This design was run with modified .lib files in place of the original ASAP7 PDK's. Gate delays, capacitances and power were changed (see the excerpt below), so these are not the results of the original ASAP7. The PDK's .lef, .gds and wire RC files are unchanged.

--- config.mk ---
export PLATFORM = asap7
export DESIGN_NAME = rf_port_arbiter
export DESIGN_NICKNAME = d
export VERILOG_FILES = /design/src/rtl/rf_port_arbiter.sv
export SDC_FILE = /design/constraint.sdc
export NUM_CORES = 1
export LEC_CHECK = 0
export BC_NLDM_LIB_FILES = /design/modified/asap7sc7p5t_AO_RVT_FF_nldm_211120.lib /design/modified/asap7sc7p5t_INVBUF_RVT_FF_nldm_220122.lib /design/modified/asap7sc7p5t_OA_RVT_FF_nldm_211120.lib /design/modified/asap7sc7p5t_SIMPLE_RVT_FF_nldm_211120.lib /design/modified/asap7sc7p5t_SEQ_RVT_FF_nldm_220123.lib
export BUFFER_PORTS_ARGS = -buffer_cell BUFx2_ASAP7_75t_R
export CORE_MARGIN = 1.2
export CORE_UTILIZATION = 45
export CORNER = BC
export DETAILED_ROUTE_END_ITERATION = 10
export PLACE_DENSITY = 0.72
export SLEW_MARGIN = 20
export SYNTH_ARGS = -nofsm -noshare
export SYNTH_HDL_FRONTEND = slang
export SYNTH_SLANG_ARGS = --single-unit
--- constraint.sdc ---
# times in ps, capacitances in fF
create_clock -name clk -period 400 [get_ports clk]
set_input_delay 0 -clock clk [delete_from_list [all_inputs] [get_ports clk]]
set_output_delay 0 -clock clk [all_outputs]
set_load 1 [all_outputs]
--- src/rtl/rf_port_arbiter.sv ---
// Round-robin arbiter sharing one register-file port between requesters A and B.
// Write ack 2 cycles after sampled req, read ack 2+RF_READ_LATENCY; req held until ack.
module rf_port_arbiter #(
  parameter int DATA_W          = 32,
  parameter int ADDR_W          = 5,
  parameter int RF_READ_LATENCY = 1,
  parameter int CNT_W           = 16
) (
  input  logic              clk,
  input  logic              rst,
  input  logic              a_req,
  input  logic              a_we,
  input  logic [ADDR_W-1:0] a_rs1,
  input  logic [ADDR_W-1:0] a_rs2,
  input  logic [ADDR_W-1:0] a_wr_add,
  input  logic [DATA_W-1:0] a_wdata,
  input  logic              b_req,
  input  logic              b_we,
  input  logic [ADDR_W-1:0] b_rs1,
  input  logic [ADDR_W-1:0] b_rs2,
  input  logic [ADDR_W-1:0] b_wr_add,
  input  logic [DATA_W-1:0] b_wdata,
  output logic              a_ack,
  output logic              b_ack,
  output logic [DATA_W-1:0] a_rdata1,
  output logic [DATA_W-1:0] a_rdata2,
  output logic [DATA_W-1:0] b_rdata1,
  output logic [DATA_W-1:0] b_rdata2,
  output logic [CNT_W-1:0]  a_count,
  output logic [CNT_W-1:0]  b_count,
  output logic              RF_chip_enable,
  output logic              RF_write_enable,
  output logic [ADDR_W-1:0] RF_rs1_address,
  output logic [ADDR_W-1:0] RF_rs2_address,
  output logic [ADDR_W-1:0] RF_WR_add,
  output logic [DATA_W-1:0] RF_WriteData,
  input  logic [DATA_W-1:0] RF_reg1_data,
  input  logic [DATA_W-1:0] RF_reg2_data
);

  typedef enum logic [1:0] {IDLE, ISSUE, WAIT, RESP} state_t;

  state_t            state_q, state_d;
  logic              gnt_b_q, gnt_b_d;
  logic              last_b_q, last_b_d;
  logic              we_q, we_d;
  logic [ADDR_W-1:0] rs1_q, rs1_d, rs2_q, rs2_d, wr_q, wr_d;
  logic [DATA_W-1:0] wd_q, wd_d;
  logic [1:0]        wcnt_q, wcnt_d;

  always_comb begin
    state_d  = state_q;
    gnt_b_d  = gnt_b_q;
    last_b_d = last_b_q;
    we_d     = we_q;
    rs1_d    = rs1_q;
    rs2_d    = rs2_q;
    wr_d     = wr_q;
    wd_d     = wd_q;
    wcnt_d   = wcnt_q;
    case (state_q)
      IDLE: begin
        if (a_req || b_req) begin
          // On a tie the port that did not win last time is granted.
          gnt_b_d  = b_req && (!a_req || !last_b_q);
          last_b_d = gnt_b_d;
          we_d     = gnt_b_d ? b_we     : a_we;
          rs1_d    = gnt_b_d ? b_rs1    : a_rs1;
          rs2_d    = gnt_b_d ? b_rs2    : a_rs2;
          wr_d     = gnt_b_d ? b_wr_add : a_wr_add;
          wd_d     = gnt_b_d ? b_wdata  : a_wdata;
          state_d  = ISSUE;
        end
      end
      ISSUE: begin
        if (we_q) begin
          state_d = RESP;
        end else begin
          state_d = WAIT;
          wcnt_d  = 2'(RF_READ_LATENCY);
        end
      end
      WAIT: begin
        wcnt_d = wcnt_q - 2'd1;
        if (wcnt_q == 2'd1) state_d = RESP;
      end
      RESP:    state_d = IDLE;
      default: state_d = IDLE;
    endcase
  end

  always_ff @(posedge clk) begin
    if (rst) begin
      state_q  <= IDLE;
      gnt_b_q  <= 1'b0;
      last_b_q <= 1'b1;
      we_q     <= 1'b0;
      rs1_q    <= '0;
      rs2_q    <= '0;
      wr_q     <= '0;
      wd_q     <= '0;
      wcnt_q   <= '0;
    end else begin
      state_q  <= state_d;
      gnt_b_q  <= gnt_b_d;
      last_b_q <= last_b_d;
      we_q     <= we_d;
      rs1_q    <= rs1_d;
      rs2_q    <= rs2_d;
      wr_q     <= wr_d;
      wd_q     <= wd_d;
      wcnt_q   <= wcnt_d;
    end
  end

  // Outputs are registered from the next state so they line up with the state they describe.
  logic              issue_d, resp_d, capture;
  logic [DATA_W-1:0] rd1, rd2;
  assign issue_d = (state_d == ISSUE);
  assign resp_d  = (state_d == RESP);
  assign capture = (state_q == WAIT) && (wcnt_q == 2'd1);
  assign rd1     = (rs1_q == '0) ? '0 : RF_reg1_data;
  assign rd2     = (rs2_q == '0) ? '0 : RF_reg2_data;

  always_ff @(posedge clk) begin
    if (rst) begin
      a_ack           <= 1'b0;
      b_ack           <= 1'b0;
      a_rdata1        <= '0;
      a_rdata2        <= '0;
      b_rdata1        <= '0;
      b_rdata2        <= '0;
      a_count         <= '0;
      b_count         <= '0;
      RF_chip_enable  <= 1'b0;
      RF_write_enable <= 1'b0;
      RF_rs1_address  <= '0;
      RF_rs2_address  <= '0;
      RF_WR_add       <= '0;
      RF_WriteData    <= '0;
    end else begin
      RF_chip_enable  <= issue_d && !(we_d && (wr_d == '0));
      RF_write_enable <= issue_d && we_d;
      RF_rs1_address  <= issue_d ? rs1_d : '0;
      RF_rs2_address  <= issue_d ? rs2_d : '0;
      RF_WR_add       <= issue_d ? wr_d  : '0;
      RF_WriteData    <= issue_d ? wd_d  : '0;
      a_ack           <= resp_d && !gnt_b_d;
      b_ack           <= resp_d && gnt_b_d;
      if (resp_d && !gnt_b_d) a_count <= a_count + CNT_W'(1);
      if (resp_d && gnt_b_d)  b_count <= b_count + CNT_W'(1);
      if (capture) begin
        if (gnt_b_q) begin
          b_rdata1 <= rd1;
          b_rdata2 <= rd2;
        end else begin
          a_rdata1 <= rd1;
          a_rdata2 <= rd2;
        end
      end
    end
  end

endmodule
--- asap7_excerpts/config.mk ---
# From asap7/config.mk (excerpt)
# The design's config.mk overrides what is set with ?=.
export DONT_USE_CELLS          = *x1p*_ASAP7* *xp*_ASAP7*
export DONT_USE_CELLS          += SDF* ICG*
export IO_PLACER_H             ?= M4
export IO_PLACER_V             ?= M5
export MIN_ROUTING_LAYER       ?= M2
export MIN_CLK_ROUTING_LAYER   ?= M4
export MAX_ROUTING_LAYER       ?= M7
--- asap7_excerpts/tech.lef ---
# From asap7/lef/asap7_tech_1x_201209.lef (excerpt)
LAYER M1
  TYPE ROUTING ;
  DIRECTION VERTICAL ;
  PITCH 0.036 ;
  WIDTH 0.018 ;
END M1
LAYER M2
  TYPE ROUTING ;
  DIRECTION HORIZONTAL ;
  WIDTH 0.018 ;
  PITCH 0.045 0.036 ;
END M2
LAYER M3
  TYPE ROUTING ;
  DIRECTION VERTICAL ;
  PITCH 0.036 ;
  WIDTH 0.018 ;
END M3
LAYER M4
  TYPE ROUTING ;
  DIRECTION HORIZONTAL ;
  PITCH 0.048 ;
  WIDTH 0.024 ;
END M4
LAYER M5
  TYPE ROUTING ;
  DIRECTION VERTICAL ;
  PITCH 0.048 ;
  WIDTH 0.024 ;
END M5
LAYER M6
  TYPE ROUTING ;
  DIRECTION HORIZONTAL ;
  PITCH 0.064 ;
  WIDTH 0.032 ;
END M6
LAYER M7
  TYPE ROUTING ;
  DIRECTION VERTICAL ;
  PITCH 0.064 ;
  WIDTH 0.032 ;
  TYPE ROUTING ;
  DIRECTION VERTICAL ;
END M7
# From asap7/lef/asap7sc7p5t_28_R_1x_220121a.lef (excerpt)
SITE asap7sc7p5t
  CLASS CORE ;
  SIZE 0.054 BY 0.270 ;
END asap7sc7p5t
--- asap7_excerpts/setRC.tcl ---
# From asap7/setRC.tcl (excerpt)
# kohm/um and fF/um, for estimates until the routed wires are extracted.
set_layer_rc -layer M2 -resistance 4.62311E-02 -capacitance 1.84542E-01
set_layer_rc -layer M3 -resistance 3.63251E-02 -capacitance 1.53955E-01
set_layer_rc -layer M4 -resistance 2.03083E-02 -capacitance 1.89434E-01
set_layer_rc -layer M5 -resistance 1.93005E-02 -capacitance 1.71593E-01
set_layer_rc -layer M6 -resistance 1.18619E-02 -capacitance 1.76146E-01
set_layer_rc -layer M7 -resistance 1.25311E-02 -capacitance 1.47030E-01
set_wire_rc -signal -resistance 3.23151E-02 -capacitance 1.73323E-01
set_wire_rc -clock -resistance 5.13971E-02 -capacitance 1.44549E-01
--- asap7_excerpts/modified/cells.lib ---
/* modified .lib (not the original values) */
/* An excerpt, not the whole library; the values are the modified ones that the flow read. Cells:
   for some kinds of gate, the type with the most instances after synthesis (run 1). It also covers
   part of the worst setup path after layout (run 1). Delay tables are given for some arcs of that
   path, cut to the rows and columns near its slews and loads. Of an arc's conditions, only those
   that set its delay on the path are kept. Further tables are examples, with their first few index
   points only. All files have the units and conditions of the first. Everything else is left out.
   */
/* /design/modified/asap7sc7p5t_AO_RVT_FF_nldm_211120.lib (modified) */
library (asap7sc7p5t_AO_RVT_FF_nldm_211120) {
  delay_model : table_lookup;
  capacitive_load_unit (1,ff);
  leakage_power_unit : "1pW";
  time_unit : "1ps";
  voltage_unit : "1V";
  input_threshold_pct_fall : 50;
  input_threshold_pct_rise : 50;
  nom_voltage : 0.77;
  output_threshold_pct_fall : 50;
  output_threshold_pct_rise : 50;
  slew_lower_threshold_pct_fall : 10;
  slew_lower_threshold_pct_rise : 10;
  slew_upper_threshold_pct_fall : 90;
  slew_upper_threshold_pct_rise : 90;
  lu_table_template (delay_template_7x7_x1) {
    variable_1 : input_net_transition;
    variable_2 : total_output_net_capacitance;
  }
  power_lut_template (power_template_7x7_x1) {
    variable_1 : input_transition_time;
    variable_2 : total_output_net_capacitance;
  }
  cell (AO21x1_ASAP7_75t_R) {
    area : 0.08748;
    leakage_power () {
      value : 118.922;
    }
    pin (Y) {
      direction : output;
      function : "(A1 * A2) + (B)";
      timing () {
        related_pin : "B";
        timing_sense : positive_unate;
        timing_type : combinational;
        when : "(!A1 * A2)";
        cell_fall (delay_template_7x7_x1) {
          index_1 ("40, 80, 160");
          index_2 ("0.72, 1.44");
          values ( \
            "16.4892, 18.253", \
            "20.1979, 22.0462", \
            "26.0036, 28.0268" \
          );
        }
      }
      internal_power () {
        related_pin : "B";
        when : "(!A1 * !A2)";
        rise_power (power_template_7x7_x1) {
          index_1 ("5, 10");
          index_2 ("0.72, 1.44");
          values ( \
            "0.140756, 0.147378", \
            "0.133998, 0.139447" \
          );
        }
      }
    }
    pin (A1) {
      direction : input;
      capacitance : 0.688209;
    }
    pin (A2) {
      direction : input;
      capacitance : 0.703932;
    }
    pin (B) {
      direction : input;
      capacitance : 0.704254;
    }
  }
}
/* /design/modified/asap7sc7p5t_INVBUF_RVT_FF_nldm_220122.lib (modified) */
library (asap7sc7p5t_INVBUF_RVT_FF_nldm_211120) {
  lu_table_template (delay_template_7x7_x1) {
    variable_1 : input_net_transition;
    variable_2 : total_output_net_capacitance;
  }
  cell (BUFx2_ASAP7_75t_R) {
    area : 0.0729;
    leakage_power () {
      value : 215.707;
    }
    pin (Y) {
      direction : output;
      function : "A";
      timing () {
        related_pin : "A";
        timing_sense : positive_unate;
        timing_type : combinational;
        cell_fall (delay_template_7x7_x1) {
          index_1 ("5, 10");
          index_2 ("1.44, 2.88");
          values ( \
            "15.1365, 17.6342", \
            "16.9873, 19.487" \
          );
        }
      }
    }
    pin (A) {
      direction : input;
      capacitance : 0.565501;
    }
  }
  cell (BUFx6f_ASAP7_75t_R) {
    area : 0.1458;
    pin (Y) {
      direction : output;
      function : "A";
      timing () {
        related_pin : "A";
        timing_sense : positive_unate;
        timing_type : combinational;
        cell_fall (delay_template_7x7_x1) {
          index_1 ("20, 40, 80");
          index_2 ("11.52, 23.04, 46.08");
          values ( \
            "23.4983, 28.9782, 39.4515", \
            "28.7314, 34.3294, 44.8393", \
            "36.1411, 41.935, 52.4835" \
          );
        }
      }
    }
    pin (A) {
      direction : input;
      capacitance : 1.3065;
    }
  }
  cell (INVx1_ASAP7_75t_R) {
    area : 0.04374;
    leakage_power () {
      value : 84.476;
    }
    pin (Y) {
      direction : output;
      function : "!A";
    }
    pin (A) {
      direction : input;
      capacitance : 0.711065;
    }
  }
  cell (INVx2_ASAP7_75t_R) {
    area : 0.05832;
    pin (Y) {
      direction : output;
      function : "!A";
      timing () {
        related_pin : "A";
        timing_sense : negative_unate;
        timing_type : combinational;
        cell_fall (delay_template_7x7_x1) {
          index_1 ("40, 80");
          index_2 ("1.44, 2.88, 5.76");
          values ( \
            "7.76135, 11.1125, 16.1712", \
            "9.58954, 14.0353, 20.7588" \
          );
        }
      }
    }
    pin (A) {
      direction : input;
      capacitance : 1.37327;
    }
  }
}
/* /design/modified/asap7sc7p5t_OA_RVT_FF_nldm_211120.lib (modified) */
library (asap7sc7p5t_OA_RVT_FF_nldm_211120) {
  lu_table_template (delay_template_7x7_x1) {
    variable_1 : input_net_transition;
    variable_2 : total_output_net_capacitance;
  }
  cell (OAI21x1_ASAP7_75t_R) {
    area : 0.11664;
    leakage_power () {
      value : 196.885;
    }
    pin (Y) {
      direction : output;
      function : "(!A1 * !A2) + (!B)";
      timing () {
        related_pin : "A1";
        timing_sense : negative_unate;
        timing_type : combinational;
        cell_rise (delay_template_7x7_x1) {
          index_1 ("5, 10, 20");
          index_2 ("0.72, 1.44, 2.88");
          values ( \
            "8.46275, 10.5894, 14.7042", \
            "10.1338, 12.2271, 16.3544", \
            "12.9225, 15.5117, 19.9328" \
          );
        }
      }
    }
    pin (A1) {
      direction : input;
      capacitance : 1.30117;
    }
    pin (A2) {
      direction : input;
      capacitance : 1.13287;
    }
    pin (B) {
      direction : input;
      capacitance : 1.44783;
    }
  }
}
/* /design/modified/asap7sc7p5t_SIMPLE_RVT_FF_nldm_211120.lib (modified) */
library (asap7sc7p5t_SIMPLE_RVT_FF_nldm_250407) {
  lu_table_template (delay_template_7x7) {
    variable_1 : input_net_transition;
    variable_2 : total_output_net_capacitance;
  }
  power_lut_template (power_template_7x7) {
    variable_1 : input_transition_time;
    variable_2 : total_output_net_capacitance;
  }
  cell (AND3x1_ASAP7_75t_R) {
    area : 0.08748;
    cell_leakage_power : 118.647;
    leakage_power () {
      value : 118.647;
    }
    pin (Y) {
      direction : output;
      function : "(A * B * C)";
      timing () {
        related_pin : "B";
        timing_sense : positive_unate;
        timing_type : combinational;
        cell_fall (delay_template_7x7) {
          index_1 ("5, 10");
          index_2 ("0.72, 1.44");
          values ( \
            "8.89323, 10.4703", \
            "10.2457, 11.8264" \
          );
        }
      }
      internal_power () {
        related_pin : "C";
        rise_power (power_template_7x7) {
          index_1 ("5, 10, 20");
          index_2 ("0.72, 1.44");
          values ( \
            "0.329534, 0.338483", \
            "0.319817, 0.328669", \
            "0.310801, 0.316593" \
          );
        }
      }
    }
    pin (A) {
      direction : input;
      capacitance : 0.58799;
    }
    pin (B) {
      direction : input;
      capacitance : 0.551202;
    }
    pin (C) {
      direction : input;
      capacitance : 0.580875;
    }
  }
  cell (NAND2x1_ASAP7_75t_R) {
    area : 0.08748;
    cell_leakage_power : 121.948;
    leakage_power () {
      value : 121.948;
    }
    pin (Y) {
      direction : output;
      function : "(!A) + (!B)";
      timing () {
        related_pin : "A";
        timing_sense : negative_unate;
        timing_type : combinational;
        cell_rise (delay_template_7x7) {
          index_1 ("5, 10");
          index_2 ("0.72, 1.44");
          values ( \
            "6.5917, 8.29362", \
            "7.98488, 9.69697" \
          );
        }
      }
    }
    pin (A) {
      direction : input;
      capacitance : 1.04661;
    }
    pin (B) {
      direction : input;
      capacitance : 1.04813;
    }
  }
  cell (NOR2x1_ASAP7_75t_R) {
    area : 0.08748;
    cell_leakage_power : 79.3601;
    leakage_power () {
      value : 79.3601;
    }
    pin (Y) {
      direction : output;
      function : "(!A * !B)";
      timing () {
        related_pin : "A";
        timing_sense : negative_unate;
        timing_type : combinational;
        cell_rise (delay_template_7x7) {
          index_1 ("5, 10");
          index_2 ("0.72, 1.44, 2.88");
          values ( \
            "8.10003, 10.3552, 14.766", \
            "9.55497, 11.8821, 16.315" \
          );
        }
      }
    }
    pin (A) {
      direction : input;
      capacitance : 1.1657;
    }
    pin (B) {
      direction : input;
      capacitance : 1.18148;
    }
  }
  cell (OR3x1_ASAP7_75t_R) {
    area : 0.08748;
    cell_leakage_power : 111.394;
    leakage_power () {
      value : 111.394;
    }
    pin (Y) {
      direction : output;
      function : "(A) + (B) + (C)";
    }
    pin (A) {
      direction : input;
      capacitance : 0.673306;
    }
    pin (B) {
      direction : input;
      capacitance : 0.631583;
    }
    pin (C) {
      direction : input;
      capacitance : 0.665656;
    }
  }
  cell (OR4x1_ASAP7_75t_R) {
    area : 0.10206;
    pin (Y) {
      direction : output;
      function : "(A) + (B) + (C) + (D)";
      timing () {
        related_pin : "C";
        timing_sense : positive_unate;
        timing_type : combinational;
        cell_fall (delay_template_7x7) {
          index_1 ("5, 10, 20");
          index_2 ("2.88, 5.76, 11.52, 23.04");
          values ( \
            "45.3109, 56.3203, 75.9407, 113.38", \
            "46.5416, 57.5535, 77.1823, 114.623", \
            "48.9932, 60.0089, 79.637, 117.092" \
          );
        }
      }
    }
    pin (A) {
      direction : input;
      capacitance : 0.676638;
    }
    pin (B) {
      direction : input;
      capacitance : 0.632054;
    }
    pin (C) {
      direction : input;
      capacitance : 0.630704;
    }
    pin (D) {
      direction : input;
      capacitance : 0.649356;
    }
  }
  cell (XNOR2x2_ASAP7_75t_R) {
    area : 0.16038;
    cell_leakage_power : 285.575;
    leakage_power () {
      value : 285.575;
    }
    pin (Y) {
      direction : output;
      function : "(A * B) + (!A * !B)";
      timing () {
        related_pin : "A";
        timing_sense : non_unate;
        timing_type : combinational;
        cell_rise (delay_template_7x7) {
          index_1 ("5, 10");
          index_2 ("1.44, 2.88, 5.76");
          values ( \
            "15.1368, 16.792, 19.7637", \
            "15.9802, 17.6394, 20.608" \
          );
        }
      }
    }
    pin (A) {
      direction : input;
      capacitance : 0.898259;
    }
    pin (B) {
      direction : input;
      capacitance : 0.841902;
    }
  }
}
/* /design/modified/asap7sc7p5t_SEQ_RVT_FF_nldm_220123.lib (modified) */
library (asap7sc7p5t_SEQ_RVT_FF_nldm_220123) {
  lu_table_template (delay_template_7x7) {
    variable_1 : input_net_transition;
    variable_2 : total_output_net_capacitance;
  }
  power_lut_template (passive_power_template_7x1) {
    variable_1 : input_transition_time;
  }
  cell (DFFHQNx1_ASAP7_75t_R) {
    area : 0.2916;
    leakage_power () {
      value : 254.68;
    }
    pin (QN) {
      direction : output;
      function : "IQN";
      timing () {
        related_pin : "CLK";
        timing_sense : non_unate;
        timing_type : rising_edge;
        cell_rise (delay_template_7x7) {
          index_1 ("10, 20, 40");
          index_2 ("5.76, 11.52, 23.04");
          values ( \
            "42.0353, 54.6528, 78.6646", \
            "44.0732, 56.6792, 80.6985", \
            "47.0032, 59.6091, 83.6318" \
          );
        }
      }
    }
    pin (CLK) {
      direction : input;
      capacitance : 0.412388;
      internal_power () {
        when : "(!D * !QN)";
        fall_power (passive_power_template_7x1) {
          index_1 ("5, 10, 20");
          values ( \
            "0.642345, 0.63716, 0.632546" \
          );
        }
      }
    }
    pin (D) {
      direction : input;
      capacitance : 0.490866;
    }
    ff (IQN,IQNN) {
      clocked_on : "CLK";
      next_state : "!D";
    }
  }
}
Results with the modified .lib:
# After elaboration in Yosys (flattened, before gate mapping)
# Index checks and enable logic that the tools add are counted.
[word_totals] output_inout_bits=211 register_bits=265 elab_cells=83 inputBits=164
[classes] muxes=25 n_reduce_logical=23 n_eq_ne=7 bitwise=2 add_sub_neg=3
[ops] op="$mux 32" n=5
[ops] op="$mux 5" n=9
[ops] op="$add 16x1->16 const B" n=2
[ops] op="$logic_not 5->1" n=3
[ops] op="$pmux 2 s4" n=1
[ops] op="$reduce_and 2->1" n=4
[ops] op="$logic_and 1x1->1" n=7
[ops] op="$eq 2x1->1 const B" n=3
[ops] op="$eq 2x2->1 const B" n=3
[ops] op="$mux 1" n=6
[ops] op="$mux 2" n=3
[ops] op="$logic_not 1->1" n=4
[ops] op="$pmux 2 s2" n=1
[ops] op="$logic_not 2->1" n=1
[ops] op="$logic_or 1x1->1" n=2
[ops] op="$ne 2x2->1 const B" n=1
[ops] op="$not 1->1" n=2
[ops] op="$reduce_bool 2->1" n=1
[ops] op="$reduce_or 2->1" n=1
[ops] op="$sub 2x1->2 const B" n=1

# Logic depth before layout (Yosys ltp)
# Gate-level depths: netlist (run 1).
[depth] depth_word=10 mapped_depth=9 depth_no_buf=5

# Worst setup path before layout (run 1)
# OpenSTA, ideal clock, no wires.
[synth_timing] path_kind="register to register" from="register a_count[4]" to="register a_count[12]" arrival_ps=234.9 path_buffers=1 synth_period_minus_slack_ps=246.8 setup_ps=11.9 required_ps=388.1 path_stages_with_launch=7 path_slack_ps=153.2 path_cell_list="DFFHQNx1 -> OR4x1 -> OR5x1 -> BUFx3 -> OR4x1 -> OR3x1 -> AOI21x1"
[synth_between] elab_chain_len=1
[synth_lines] element="from (decl)" line="29" rtl="output logic [CNT_W-1:0] a_count,"
[synth_lines] element="from (signal assigned)" line="150" rtl="if (resp_d && !gnt_b_d) a_count <= a_count + CNT_W'(1);"
[synth_lines] element="$add 16x1->16" line="150"
# No other way between the ends.
# A chain may end at the register's enable or synchronous reset.

# Worst setup path in the final report (run 1)
[layout_timing] from="register state_q[0]" to="register a_rdata1[7]"
[layout_between] elab_chain_len=3
[layout_lines] element="from (decl)" line="43" rtl="state_t state_q, state_d;"
[layout_lines] element="from (signal assigned)" line="104" rtl="state_q <= state_d;"
[layout_lines] element="$eq 2x2->1" line="121" rtl="assign capture = (state_q == WAIT) && (wcnt_q == 2'd1);"
[layout_lines] element="$logic_and 1x1->1" line="121"
[layout_lines] element="$reduce_and 2->1 (no source line)"
[layout_lines] element="to (signal assigned)" line="157" rtl="a_rdata1 <= rd1;"
[layout_lines] element="to (decl)" line="25" rtl="output logic [DATA_W-1:0] a_rdata1,"
# No other way between the ends.

# Use of the excerpt's cells after synthesis (run 1)
[synth_cell_usage] cell_type="DFFHQNx1" n=231 total_area_um2=67.360
[synth_cell_usage] cell_type="INVx1" n=220 total_area_um2=9.623
[synth_cell_usage] cell_type="AO21x1" n=201 total_area_um2=17.583
[synth_cell_usage] cell_type="AND3x1" n=150 total_area_um2=13.122
[synth_cell_usage] cell_type="NAND2x1" n=144 total_area_um2=12.597
[synth_cell_usage] cell_type="BUFx2" n=77 total_area_um2=5.613
[synth_cell_usage] cell_type="NOR2x1" n=20 total_area_um2=1.750
[synth_cell_usage] cell_type="OR3x1" n=18 total_area_um2=1.575
[synth_cell_usage] cell_type="OR4x1" n=15 total_area_um2=1.531
[synth_cell_usage] cell_type="OAI21x1" n=14 total_area_um2=1.633
[synth_cell_usage] cell_type="XNOR2x2" n=3 total_area_um2=0.481
[synth_cell_usage] cell_type="INVx2" n=1 total_area_um2=0.058
[synth_cell_usage] cell_type="types not in the excerpt (21)" n=172 total_area_um2=17.788
[synth_cell_usage] cell_type="total" n=1266 total_area_um2=150.713

# Worst setup path after layout (run 1), arc by arc
# Loads are pin plus wire capacitance. Wire resistance can move a delay away from a plain table lookup.
[layout_launch] path_kind="register to register" launch_clk_at_ps=81.0
[layout_arcs] cell_type="DFFHQNx1" pins="CLK to QN" edges="rise to rise" wire_delay_in_ps=0.0 in_slew_ps=13.8 output_load_fF=7.72 arc_delay_ps=46.8 out_arrival_ps=127.8
[layout_arcs] cell_type="INVx2" pins="A to Y" edges="rise to fall" wire_delay_in_ps=0.6 in_slew_ps=43.4 output_load_fF=3.93 arc_delay_ps=13.1 out_arrival_ps=141.6
[layout_arcs] cell_type="OR4x1" pins="C to Y" edges="fall to fall" wire_delay_in_ps=0.3 in_slew_ps=17.5 output_load_fF=11.24 arc_delay_ps=77.0 out_arrival_ps=218.9
[layout_arcs] cell_type="OR2x4" pins="B to Y" edges="fall to fall" wire_delay_in_ps=1.5 in_slew_ps=89.5 output_load_fF=33.80 arc_delay_ps=88.3 out_arrival_ps=308.6
[layout_arcs] cell_type="BUFx6f" pins="A to Y" edges="fall to fall" wire_delay_in_ps=6.9 in_slew_ps=79.8 output_load_fF=42.68 arc_delay_ps=40.3 out_arrival_ps=355.8
[layout_arcs] cell_type="AO21x1" pins="B to Y" edges="fall to fall" wire_delay_in_ps=26.6 in_slew_ps=94.3 output_load_fF=0.80 arc_delay_ps=21.4 out_arrival_ps=403.8
[layout_arcs] cell_type="BUFx2" pins="A to Y" edges="fall to fall" wire_delay_in_ps=0.1 in_slew_ps=7.8 output_load_fF=0.70 arc_delay_ps=14.9 out_arrival_ps=418.7
[layout_arcs] cell_type="AND3x1" pins="B to Y" edges="fall to fall" wire_delay_in_ps=0.1 in_slew_ps=5.8 output_load_fF=0.69 arc_delay_ps=9.0 out_arrival_ps=427.8
[layout_arcs] cell_type="BUFx2" pins="A to Y" edges="fall to fall" wire_delay_in_ps=0.0 in_slew_ps=6.9 output_load_fF=0.54 arc_delay_ps=14.3 out_arrival_ps=442.1
[layout_path_end] arrival_ps=442.2 required_ps=476.5 path_slack_ps=34.3

Results with the modified .lib:
==> results of run 1 <==
==> registers in the layout, summed over array words and instances (netlist names), 3 cells and up <==
register,flops
b_rdata2,32
wr_q,3
RF_rs2_address,5
a_rdata1,32
b_rdata1,32
RF_WR_add,5
rs1_q,5
a_count,16
RF_rs1_address,5
rs2_q,5
b_count,16
RF_WriteData,32
a_rdata2,32
==> synthesized netlist by cell type (all sizes together) <==
cell    count
AND2       99
AND3      150
AND4        4
AO21      201
AO211       3
AO22        5
AO221       3
AO222       1
AO31        1
AOI21       5
AOI211      4
AOI22       1
AOI221      1
BUF        92
DFFHQN    231
INV       221
NAND2     144
NAND3       1
NOR2       20
NOR3        1
OA21        6
OA211       8
OA31        2
OAI21      14
OR2         7
OR3        18
OR4        15
OR5         4
XNOR2       3
XOR2        1
==> metrics by stage <==
stage	area, sq um	instances
6_report	239	2506
5_1_grt	239	2506
4_1_cts	209	2088
3_5_place_dp	176	1694
3_3_place_gp	176	1694
2_1_floorplan	151	1266
==> final cells by class <==
cell class	instances	area, sq um	area share
clock buffers	44	6.66	0.0279
clock inverters	1	0.0729	0.000305
inverters	221	9.70	0.0406
multi-input cells	722	66.8	0.279
flip-flops and latches	231	67.4	0.282
well taps	134	3.91	0.0163
repair buffers	1153	84.5	0.354
==> cell usage in the layout, fill, tap and decap left out, types with 6 or more instances in the layout <==
cell	netlist	layout
NAND2x1	144	144
BUFx3	14	7
AND2x2	99	99
BUFx6f	0	12
NOR2x1	20	20
DFFHQNx1	231	231
OA21x2	6	6
OAI21x1	14	14
OR4x1	15	15
BUFx8	0	28
AO21x1	201	201
AND3x1	150	150
OR3x1	18	18
BUFx2	77	1147
INVx1	220	219
OA211x2	8	8
==> kinds of logic after synthesis <==
family	count (synthesis)	share of synthesized area
AO/OA/AOI/OAI	255	0.166
XOR/XNOR	4	0.00426
buffers and inverters	313	0.110
flip-flops	231	0.447
AND/OR/NAND/NOR	463	0.272
==> worst paths after layout <==
path	startpoint	end	cells past startpoint
hold reg to reg	a_count[14]	a_count[14]	1
setup reg to reg	state_q[0]	a_rdata1[7]	8
setup / recovery	state_q[0]	a_rdata1[7]	8
hold / removal	b_wdata[14]	RF_WriteData[14]	6
==> routing by layer <==
layer,up-vias,GRT usage
M1,6187,-
M2,8128,0.238
M3,1372,0.208
M4,274,0.0468
M5,2,0.0308
M6,2,0
M7,-,0
==> worst max-delay path, delay by kind of cell, from the launching register on <==
kind / cells / cell delay, ps
flip-flops: 1 / 47
buffers and inverters: 4 / 83
AND/OR/NAND/NOR: 3 / 174
AO/OA/AOI/OAI: 1 / 21
==> power breakdown <==
group	internal [W]	switching (W)	total (W)
sequential	0.000855	0.0000427	0.000897
combinational	0.000381	0.000304	0.000684
clock	0.000446	0.000284	0.000730
total	0.00168	0.000630	0.00231
==> timing repair <==
| item | 4_1_cts | 5_1_grt |
|---|---|---|
| hold buffers | 349 | 418 |
| endpoints found under the hold margin | 223 | 172 |
| setup buffers | 0 | 0 |
==> reports/results.md, run 1 <==
| Group | Item | Reported |
| --- | --- | --- |
| timing | Worst Skew | 5.29 ps |
| status | Result of the run | complete, but fails checks |
| drt | Number of vias in the routed layout | 15,965 |
| worst setup path | Slowest cell on the critical path | OR2x4 |
| timing | Worst slew pin tran | 181 ps |
| synth | Syn Std Cell Area | 151 sq um |
| synth | Distinct cell type count after synthesis | 33 |
| synth | Leading area contributor after synthesis | DFFHQNx1 |
| global route | Via count of the first global-routing pass | 12,494 |
| worst setup path | Critical path data required time | 476 ps |
| status | Violated checks | hold timing |
| die | Number of core rows | 67 |
| cts | Depth of the CTS H-tree | 1 |
| finish | Number of antenna diodes | 0 |
| cts | Clock edge transition at the registers on the reported setup and hold paths | 14 ps |
| worst setup path | Maximum net fanout on the critical path | 43 |
| worst setup path | Data arrival at the endpoint of the critical path | 442 ps |
| placed design | Sum of net half-perimeters after detailed placement | 2530 um |
| synth | Total number of yosys warnings | 1 |
| cts | TritonCTS Sinks | 231 |
| cts | TritonCTS clock tree | done |
| worst setup path | Reg2Reg Setup Slack | 34 ps |
| synth | Number of nets in the synthesized netlist | 1,430 |
| timing | Post-route minimum period | 366 ps |
| synth | Instance count of the mapped netlist | 1,266 |
| timing | Highest attainable clock frequency | 2730 MHz |
| die | Io pins | 375 |
| cts | CTS Buf Count | 25 |
| cts | Deepest clock path buffer count | 3 |
| synth | Synth area leaders | DFFHQNx1 (45%), AO21x1 (12%), AND3x1 (8.7%) |
| timing | Final period util | 0.914 |
| synth | Post-synth top area share | 0.447 |
| drt | Detail-routed via count per cell | 6.37 |
| worst setup path | Maximum single-stage delay on the critical path | 88 ps |
| synth | Mapped Avg Cell Area | 0.119 sq um |
| synth | Number of flip-flops and latches in the synthesized netlist | 231 |
| global route | Pin count of the biggest net entering global routing | 76 |
| die | Die Height | 20.7 um |
| worst setup path | Critical path capture point type | flop |
| placed design | Quantity of I/O buffers inserted on ports | 374 |
| hold path | Hold WC Path Type | input pin to flop |
| pwr | Leakage dissipation | 318 nW |
| die | Placeable core region | 330 sq um |
| timing | Worst path setup slack after routing | 34.3 ps |
| worst setup path | Startpoint type of the worst setup path | flop |
| placed design | Pre-CTS WS | 79.8 ps |
| run | Max_cap viols | 0 |
| cts | Cts repair resizes | 0 |
| finish | Final layout net count | 2,518 |
| drt | M3 Routed Length | 2570 um |
| drt | Total wire length | 5110 um |
| global route | First-pass GRT wire length | 6180 um |
| die | DIE AREA | 428 sq um |
| drt | DR WL/cell | 2.04 um |
| drt | Remaining antenna violation count | 0 |
| drt | Number of DRC violations after detailed-routing iteration 0 | 325 |
| worst setup path | Critical path cell sequence | INVx2, OR4x1, OR2x4, BUFx6f, AO21x1, BUFx2, AND3x1, BUFx2 |
| pwr | Total power draw | 0.00231 W |
| global route | Overall global routing resource usage | 0.107 |
| drt | M4 layer wire length in the routed design | 650 um |
| pwr | Peak supply drop | 2.92 mV |
| timing | Tightest hold margin | -21.7 ps |
| die | Die Width | 20.7 um |
| worst setup path | Most frequent cell on the critical path | BUFx2 |
| die | Initial core utilization | 0.456 |
| timing | Pins Over Slew Limit | 0 |
| timing | RSZ-0062 raised after global routing | no |
| drt | DR pass1 iterations | 4 |
| finish | Fraction of layout instances using a drive strength above 1 | 0.561 |
| finish | Final Util | 0.724 |
| cts | Latest clock arrival within the worst-skew pair | 81 ps |
| synth | Seq/Total Area, Yosys | 0.447 |
| drt | Detailed-routing wirelength on M2 | 1610 um |
| timing | Final count of hold timing violations | 21 |
| drt | Number of design rule violations left after detail routing | 0 |
| cts | Root buf cell | BUFx4 |
| finish | FILL cells | 1,318 |
| placed design | Final estimated routing congestion in global placement | 0.575 |
| timing | Finish-stage setup viols | 0 |
| worst setup path | Worst setup path category | flop to flop |
| timing | Slew HR | 0.434 |
| finish | Layout Area Growth over Synthesis | 58.6% |
| pwr | Pwr dens | 9680 mW/mm^2 |
| global route | Total overflow reported by the global router | 0 |
| timing | Setup TNS | 0 ps |
No activity file was read; power rests on OpenSTA's default activity.
==> run 2: changes to the inputs <==
Settings changed: BUFFER_PORTS_ARGS -buffer_cell BUFx2_ASAP7_75t_R to unset, CORE_MARGIN 1.2 to unset, DONT_BUFFER_PORTS set to 1, PLACE_DENSITY 0.72 to unset.
Results with the modified .lib:
==> run 2 against run 1 <==
Largest cell class is now registers. Critical endpoint is now b_rdata1[6]. Clock skew is 0.51 ps higher. Sequential share of layout area rose by 5.4 points. Wire length fell by 26%. The run still ends with hold timing unresolved. Cell count decreased by 21%. Final area down 16%.
==> reports/results.md, run 2 (synthesized netlist as in run 1, its figures left out) <==
| Group | Item | Reported | Delta |
| --- | --- | --- | --- |
| status | Violated checks | hold timing | unchanged |
| global route | Global routing's busiest layer | M2 | unchanged |
| timing | Final count of hold timing violations | 190 | was 21 |
| timing | Slew HR | 0.343 | was 0.434 |
| placed design | Final estimated routing congestion in global placement | 0.565 | was 0.575 |
| global route | Fraction of M4 tracks used by global routing | 0.0503 | was 0.0468 |
| run | Max_cap viols | 0 | unchanged |
| cts | CTS Buf Count | 26 | was 25 |
| drt | Number of vias in the routed layout | 12,684 | was 15,965 |
| drt | DR pass1 iterations | 4 | unchanged |
| global route | GRT M3 Usage | 0.175 | was 0.208 |
| global route | Overall global routing resource usage | 0.0967 | was 0.107 |
| finish | Most common cell after layout, fill and taps aside | BUFx2 | unchanged |
| pwr | Net switching power | 0.000579 W | was 0.000630 W |
| pwr | Peak supply drop | 2.84 mV | was 2.92 mV |
| finish | Layout Cell Area excl Fill | 201 sq um | was 239 sq um |
| timing | Worst slew pin tran | 210 ps | was 181 ps |
| cts | Number of buffers inserted to repair setup after CTS | 0 | unchanged |
| drt | Detail-routed via count per cell | 6.42 | was 6.37 |
| cts | TritonCTS Sinks | 231 | unchanged |
| drt | Number of DRC violations after detailed-routing iteration 0 | 397 | was 325 |
| drt | DR WL/cell | 1.91 um | was 2.04 um |
| pwr | Leakage dissipation | 261 nW | was 318 nW |
| die | Number of core rows | 67 | unchanged |
| timing | Setup TNS | 0 ps | unchanged |
| pwr | Logic pwr share | 0.249 | was 0.296 |
| cts | Deepest clock path buffer count | 3 | unchanged |
| pwr | Portion of total power attributed to sequential cells | 0.410 | was 0.388 |
| cts | Clock edge transition at the registers on the reported setup and hold paths | 13 ps | was 14 ps |
| worst setup path | Worst setup path category | flop to flop | unchanged |
| cts | TritonCTS clock tree | done | unchanged |
| die | Initial core utilization | 0.456 | unchanged |
| global route | First-pass GRT wire length | 5280 um | was 6180 um |
| pwr | Clock network fraction of design power | 0.341 | was 0.316 |
| die | Placeable core region | 330 sq um | unchanged |
| finish | Final layout net count | 1,987 | was 2,518 |
| timing | Final period util | 0.801 | was 0.914 |
| hold path | Hold WC Path Type | input pin to flop | unchanged |
| timing | Finish-stage setup viols | 0 | unchanged |
| worst setup path | Maximum net fanout on the critical path | 70 | was 43 |
| worst setup path | Critical path data required time | 477 ps | was 476 ps |
| timing | Tightest hold margin | -58.4 ps | was -21.7 ps |
| timing | Post-route minimum period | 321 ps | was 366 ps |
| worst setup path | Critical path capture point type | flop | unchanged |
| pwr | Internal power of the cells | 0.00160 W | was 0.00168 W |
| drt | Total wire length | 3770 um | was 5110 um |
| timing | RSZ-0062 raised after global routing | no | unchanged |
| global route | Via count of the first global-routing pass | 10,757 | was 12,494 |
| global route | GR Layer Usage M2 | 0.212 | was 0.238 |
| status | Result of the run | complete, but fails checks | unchanged |
| pwr | Pwr dens | 10,900 mW/mm^2 | was 9680 mW/mm^2 |
| placed design | Sum of net half-perimeters after detailed placement | 2270 um | was 2530 um |
| finish | Commonest non-fill, non-tap cells in the layout | BUFx2 (615), DFFHQNx1 (231), INVx1 (219) | was BUFx2 (1,147), DFFHQNx1 (231), INVx1 (219) |
| global route | Pin count of the biggest net entering global routing | 71 | was 76 |
| finish | Number of antenna diodes | 0 | unchanged |
| finish | Fraction of layout instances using a drive strength above 1 | 0.435 | was 0.561 |
| timing | Highest attainable clock frequency | 3120 MHz | was 2730 MHz |
| die | Die Width | 20.3 um | was 20.7 um |
| cts | Latest clock arrival within the worst-skew pair | 83 ps | was 81 ps |
| placed design | Quantity of I/O buffers inserted on ports | 0 | was 374 |
| global route | Total overflow reported by the global router | 0 | unchanged |
| finish | Layout Area Growth over Synthesis | 33.2% | was 58.6% |
| timing | Worst Skew | 5.80 ps | was 5.29 ps |
| die | Die Height | 20.3 um | was 20.7 um |
| timing | Pins Over Slew Limit | 0 | unchanged |
| die | Io pins | 375 | unchanged |
| placed design | Cell area reported after detailed placement | 149 sq um | was 176 sq um |
| worst setup path | Startpoint type of the worst setup path | flop | unchanged |
| cts | Depth of the CTS H-tree | 1 | unchanged |
| drt | Number of design rule violations left after detail routing | 0 | unchanged |
| cts | Root buf cell | BUFx4 | unchanged |
| die | DIE AREA | 412 sq um | was 428 sq um |
| pwr | Total power draw | 0.00218 W | was 0.00231 W |
| pwr | Sw frac | 0.265 | was 0.273 |
| drt | Remaining antenna violation count | 0 | unchanged |
| worst setup path | Data arrival at the endpoint of the critical path | 397 ps | was 442 ps |
==> run 2: cell count changes in the layout (fill, tap and decap cells not counted) <==
cell,previous run,this run
BUFx2,1147,615
BUFx8,28,32
BUFx6f,12,10
INVx4,0,1
==> run 2: power by group through the flow <==
stage	clock network (W)	logic, W	registers (W)
after detailed placement	0	0.000362	0.000921
after CTS	0.000751	0.000438	0.000896
after floorplan	0	0.000357	0.000911
after global routing	0.000779	0.000569	0.000899
after global placement	0	0.000362	0.000921
final	0.000745	0.000543	0.000896
==> run 2: repair_timing <==
action,CTS,global route
hold buffers,276,331
setup endpoints to repair,0,0
endpoints found under the hold margin,231,191
resized for setup,0,0
==> run 2: stage by stage <==
step                hold slack (ps)  cells  utilization  setup WS (ps)
global placement              -1.30   1322        0.452            114
CTS                           -77.5   1646        0.535           86.9
detailed placement            -1.04   1322        0.452            111
floorplan                      6.65   1266            -            153
finish                        -58.4   1977        0.608           79.4
global route                  -64.6   1977        0.608           74.1
==> run 2: path summary, 6_finish.rpt <==
check / slack (ps) / to / from / cells past startpoint
setup / recovery: 79 / b_rdata1[6] / state_q[0] / 9
hold / removal: -58 / b_rdata2[5] / RF_reg2_data[5] / 3
setup reg to reg: 79 / b_rdata1[6] / state_q[0] / 9
hold reg to reg: 31 / a_count[14] / a_count[14] / 1
==> run 2: area by class of cell <==
type | instances | area [sq um]
Clock buffer | 46 | 6.93
Clock inverter | 2 | 0.160
Fill cell | 1638 | 129
Inverter | 221 | 9.70
Multi-Input combinational cell | 722 | 66.8
Sequential cell | 231 | 67.4
Tap cell | 134 | 3.91
Timing Repair Buffer | 621 | 45.9
==> run 2: per-layer routing <==
layer | vias up | wire length (um)
M6 | 2 | 0
M7 | - | 0
M3 | 852 | 1740
M4 | 234 | 491
M5 | 2 | 203
M1 | 5127 | -
M2 | 6467 | 1340
==> run 2: critical path: stages (launching register included) <==
cell      delay [ps]
DFFHQNx1          47
INVx2             13
OR4x1             38
BUFx3             26
OR2x4             46
BUFx6f            32
AO21x1            25
BUFx2             15
AND3x1            11
BUFx2             16
==> run 3: changes to the inputs <==
Clock period 400 ps to 280 ps, I/O delays scaled along.
Results with the modified .lib:
==> run 3 against run 2 <==
The run still ends with hold timing unresolved. Sequential share of layout area shrank 0.11 points. Flip-flop and latch count is the same. Combinational power grew 46%. First-iteration DRC count shrank 42%. Final area grew 0.34%. Core utilization grew 0.21 points. Worst setup slack lost 59 ps. Die area is the same. Register-to-register slack lost 59 ps. Cell count grew 0.51%. Global-route usage is essentially flat. Non-clock buffer count grew 15. Critical path type unchanged.
==> reports/results.md, run 3 (synthesized netlist as in run 1, its figures left out) <==
| Group | Item | Reported | Delta |
| --- | --- | --- | --- |
| status | Result of the run | complete, but fails checks | unchanged |
| status | Violated checks | hold timing | unchanged |
| timing | Pins Over Slew Limit | 0 | unchanged |
| finish | Area used by multi-input combinational logic | 66.8 sq um | unchanged |
| worst setup path | Critical path data required time | 354 ps | was 477 ps |
| cts | Depth of the CTS H-tree | 1 | unchanged |
| pwr | Peak supply drop | 3.84 mV | was 2.84 mV |
| hold path | Hold WC Path Type | input pin to flop | unchanged |
| worst setup path | Critical path capture point type | flop | unchanged |
| worst setup path | Maximum single-stage delay on the critical path | 55 ps | was 47 ps |
| timing | RSZ-0062 raised after global routing | no | unchanged |
| die | Die Height | 20.3 um | unchanged |
| timing | Setup TNS | 0 ps | unchanged |
| worst setup path | Maximum net fanout on the critical path | 22 | was 70 |
| hold path | Hold path startpoint | b_wdata[13] | was RF_reg2_data[5] |
| timing | Finish-stage setup viols | 0 | unchanged |
| placed design | Cell Count Post-Placement | 1,333 | was 1,322 |
| die | Initial core utilization | 0.456 | unchanged |
| worst setup path | R2r endpoint | a_rdata2[30] | was b_rdata1[6] |
| die | Placeable core region | 330 sq um | unchanged |
| global route | Total overflow reported by the global router | 0 | unchanged |
| finish | Number of antenna diodes | 0 | unchanged |
| die | DIE AREA | 412 sq um | unchanged |
| cts | CTS Buf Count | 25 | was 26 |
| die | Number of core rows | 67 | unchanged |
| worst setup path | Critical path cell sequence | INVx2, OR4x1, OR2x4, BUFx3, AO21x1, BUFx2, AND3x1, BUFx2 | was INVx2, OR4x1, BUFx3, OR2x4, BUFx6f, AO21x1, BUFx2, AND3x1, BUFx2 |
| worst setup path | Slowest cell on the critical path | OR2x4 | was DFFHQNx1 |
| hold path | WHS Path Cells | 4 | was 3 |
| timing | Worst slew pin tran | 125 ps | was 210 ps |
| drt | Number of vias in the routed layout | 12,774 | was 12,684 |
| global route | Pin count of the biggest net entering global routing | 65 | was 71 |
| drt | Total wire length | 3830 um | was 3770 um |
| cts | Clock edge transition at the registers on the reported setup and hold paths | 14 ps | was 13 ps |
| finish | Final std cells w/o fill | 1,987 | was 1,977 |
| pwr | Pwr dens | 15,100 mW/mm^2 | was 10,900 mW/mm^2 |
| placed design | Final estimated routing congestion in global placement | 0.565 | about the same |
| timing | Slew HR | 0.610 | was 0.343 |
| global route | Via count of the first global-routing pass | 10,725 | was 10,757 |
| timing | Worst Skew | 7.16 ps | was 5.80 ps |
| drt | DR pass1 iterations | 4 | unchanged |
| worst setup path | Family with the most delay on the worst path | simple AND/OR/NAND/NOR gates | was buffers and inverters |
| finish | Fraction of layout instances using a drive strength above 1 | 0.438 | was 0.435 |
| worst setup path | Worst setup path category | flop to flop | unchanged |
| timing | Final period util | 0.928 | was 0.801 |
| finish | Layout Area Growth over Synthesis | 33.6% | was 33.2% |
| drt | DR WL/cell | 1.93 um | was 1.91 um |
| worst setup path | Origin of the critical flop-to-flop path | state_q[0] | unchanged |
| finish | Final layout net count | 2,001 | was 1,987 |
| timing | Tightest hold margin | -47.1 ps | was -58.4 ps |
| finish | Most common cell after layout, fill and taps aside | BUFx2 | unchanged |
| pwr | Leakage dissipation | 259 nW | was 261 nW |
| global route | Overall global routing resource usage | 0.0967 | about the same |
| cts | Deepest clock path buffer count | 3 | unchanged |
| worst setup path | Most frequent cell on the critical path | BUFx2 | unchanged |
| timing | Post-route minimum period | 260 ps | was 321 ps |
| run | Max_cap viols | 0 | unchanged |
| global route | First-pass GRT wire length | 5270 um | was 5280 um |
| drt | Number of design rule violations left after detail routing | 0 | unchanged |
| cts | Root buf cell | BUFx4 | unchanged |
| cts | TritonCTS Sinks | 231 | unchanged |
| worst setup path | R2R depth | 8 | was 9 |
| finish | Commonest non-fill, non-tap cells in the layout | BUFx2 (619), DFFHQNx1 (231), INVx1 (219) | was BUFx2 (615), DFFHQNx1 (231), INVx1 (219) |
| worst setup path | Reg2Reg Setup Slack | 20 ps | was 79 ps |
| die | Die Width | 20.3 um | unchanged |
| die | Io pins | 375 | unchanged |
| cts | Cts repair resizes | 0 | unchanged |
| worst setup path | Buffers and inverters on the worst path | 4 | was 5 |
| timing | Final count of hold timing violations | 144 | was 190 |
| drt | Detail-routed via count per cell | 6.43 | was 6.42 |
| hold path | Endpoint with the worst hold slack | RF_WriteData[13] | was b_rdata2[5] |
| cts | Latest clock arrival within the worst-skew pair | 82 ps | was 83 ps |
| worst setup path | Startpoint type of the worst setup path | flop | unchanged |
| worst setup path | Number of stages on the worst setup path | 8 | was 9 |
| timing | Highest attainable clock frequency | 3850 MHz | was 3120 MHz |
| cts | TritonCTS clock tree | done | unchanged |
| finish | FILL cells | 1,603 | was 1,638 |
| finish | Seq. cell area | 67.4 sq um | unchanged |
| placed design | Quantity of I/O buffers inserted on ports | 0 | unchanged |
| drt | Number of DRC violations after detailed-routing iteration 0 | 229 | was 397 |
| drt | Remaining antenna violation count | 0 | unchanged |
| placed design | Sum of net half-perimeters after detailed placement | 2330 um | was 2270 um |
| worst setup path | Data arrival at the endpoint of the critical path | 334 ps | was 397 ps |
run 3: how the worst max path moves through the flow:
| stage | from | end | slack, ps |
|---|---|---|---|
| 6_report | state_q[0] | a_rdata2[30] | 20 |
| 5_1_grt | state_q[0] | a_rdata2[30] | 13 |
| 4_1_cts | state_q[0] | a_rdata1[25] | 26 |
| 3_5_place_dp | a_count[4] | a_count[14] | 43 |
| 3_3_place_gp | a_count[4] | a_count[14] | 45 |
| 2_1_floorplan | a_count[4] | a_count[12] | 33 |
run 3: tightest hold or removal path, cell delays in order:
cell,delay (ps)
AND2x2,10
AO21x1,9
BUFx2,13
AND2x2,10
run 3: layout make-up:
| class | count | share of cell area |
|---|---|---|
| Multi-Input combinational cell | 722 | 0.332 |
| Timing Repair Buffer | 636 | 0.235 |
| Tap cell | 134 | 0.0194 |
| Sequential cell | 231 | 0.334 |
| Clock inverter | 1 | 0.000290 |
| Inverter | 221 | 0.0481 |
| Clock buffer | 42 | 0.0309 |
run 3: per-stage QoR:
stage	cell area, sq um	total power, W	util	setup slack (ps)	hold slack, ps
2_1_floorplan	151	0.00181	-	33.2	6.65
3_3_place_gp	151	0.00185	0.456	45.0	-1.51
3_5_place_dp	151	0.00185	0.456	42.8	-1.54
4_1_cts	177	0.00291	0.536	26.2	-76.0
5_1_grt	201	0.00313	0.610	13.2	-54.2
6_report	201	0.00304	0.610	20.0	-47.1
run 3: where the power goes:
part,total (W),switching (W),internal (W)
Combinational,0.000795,0.000382,0.000412
Clock,0.000974,0.000380,0.000594
Sequential,0.00127,0.0000525,0.00122
run 3: metal layers:
layer	global-route usage	up-vias	wire [um]
M7	0	-	0
M5	0.0357	2	209
M6	0	0	1
M1	-	5151	-
M2	0.213	6510	1370
M4	0.0517	234	512
M3	0.177	877	1730
run 3: what timing repair did:
item / 4_1_cts / 5_1_grt
endpoints found under the hold margin: 231 / 192
hold buffers: 276 / 335
setup buffers: 0 / 0
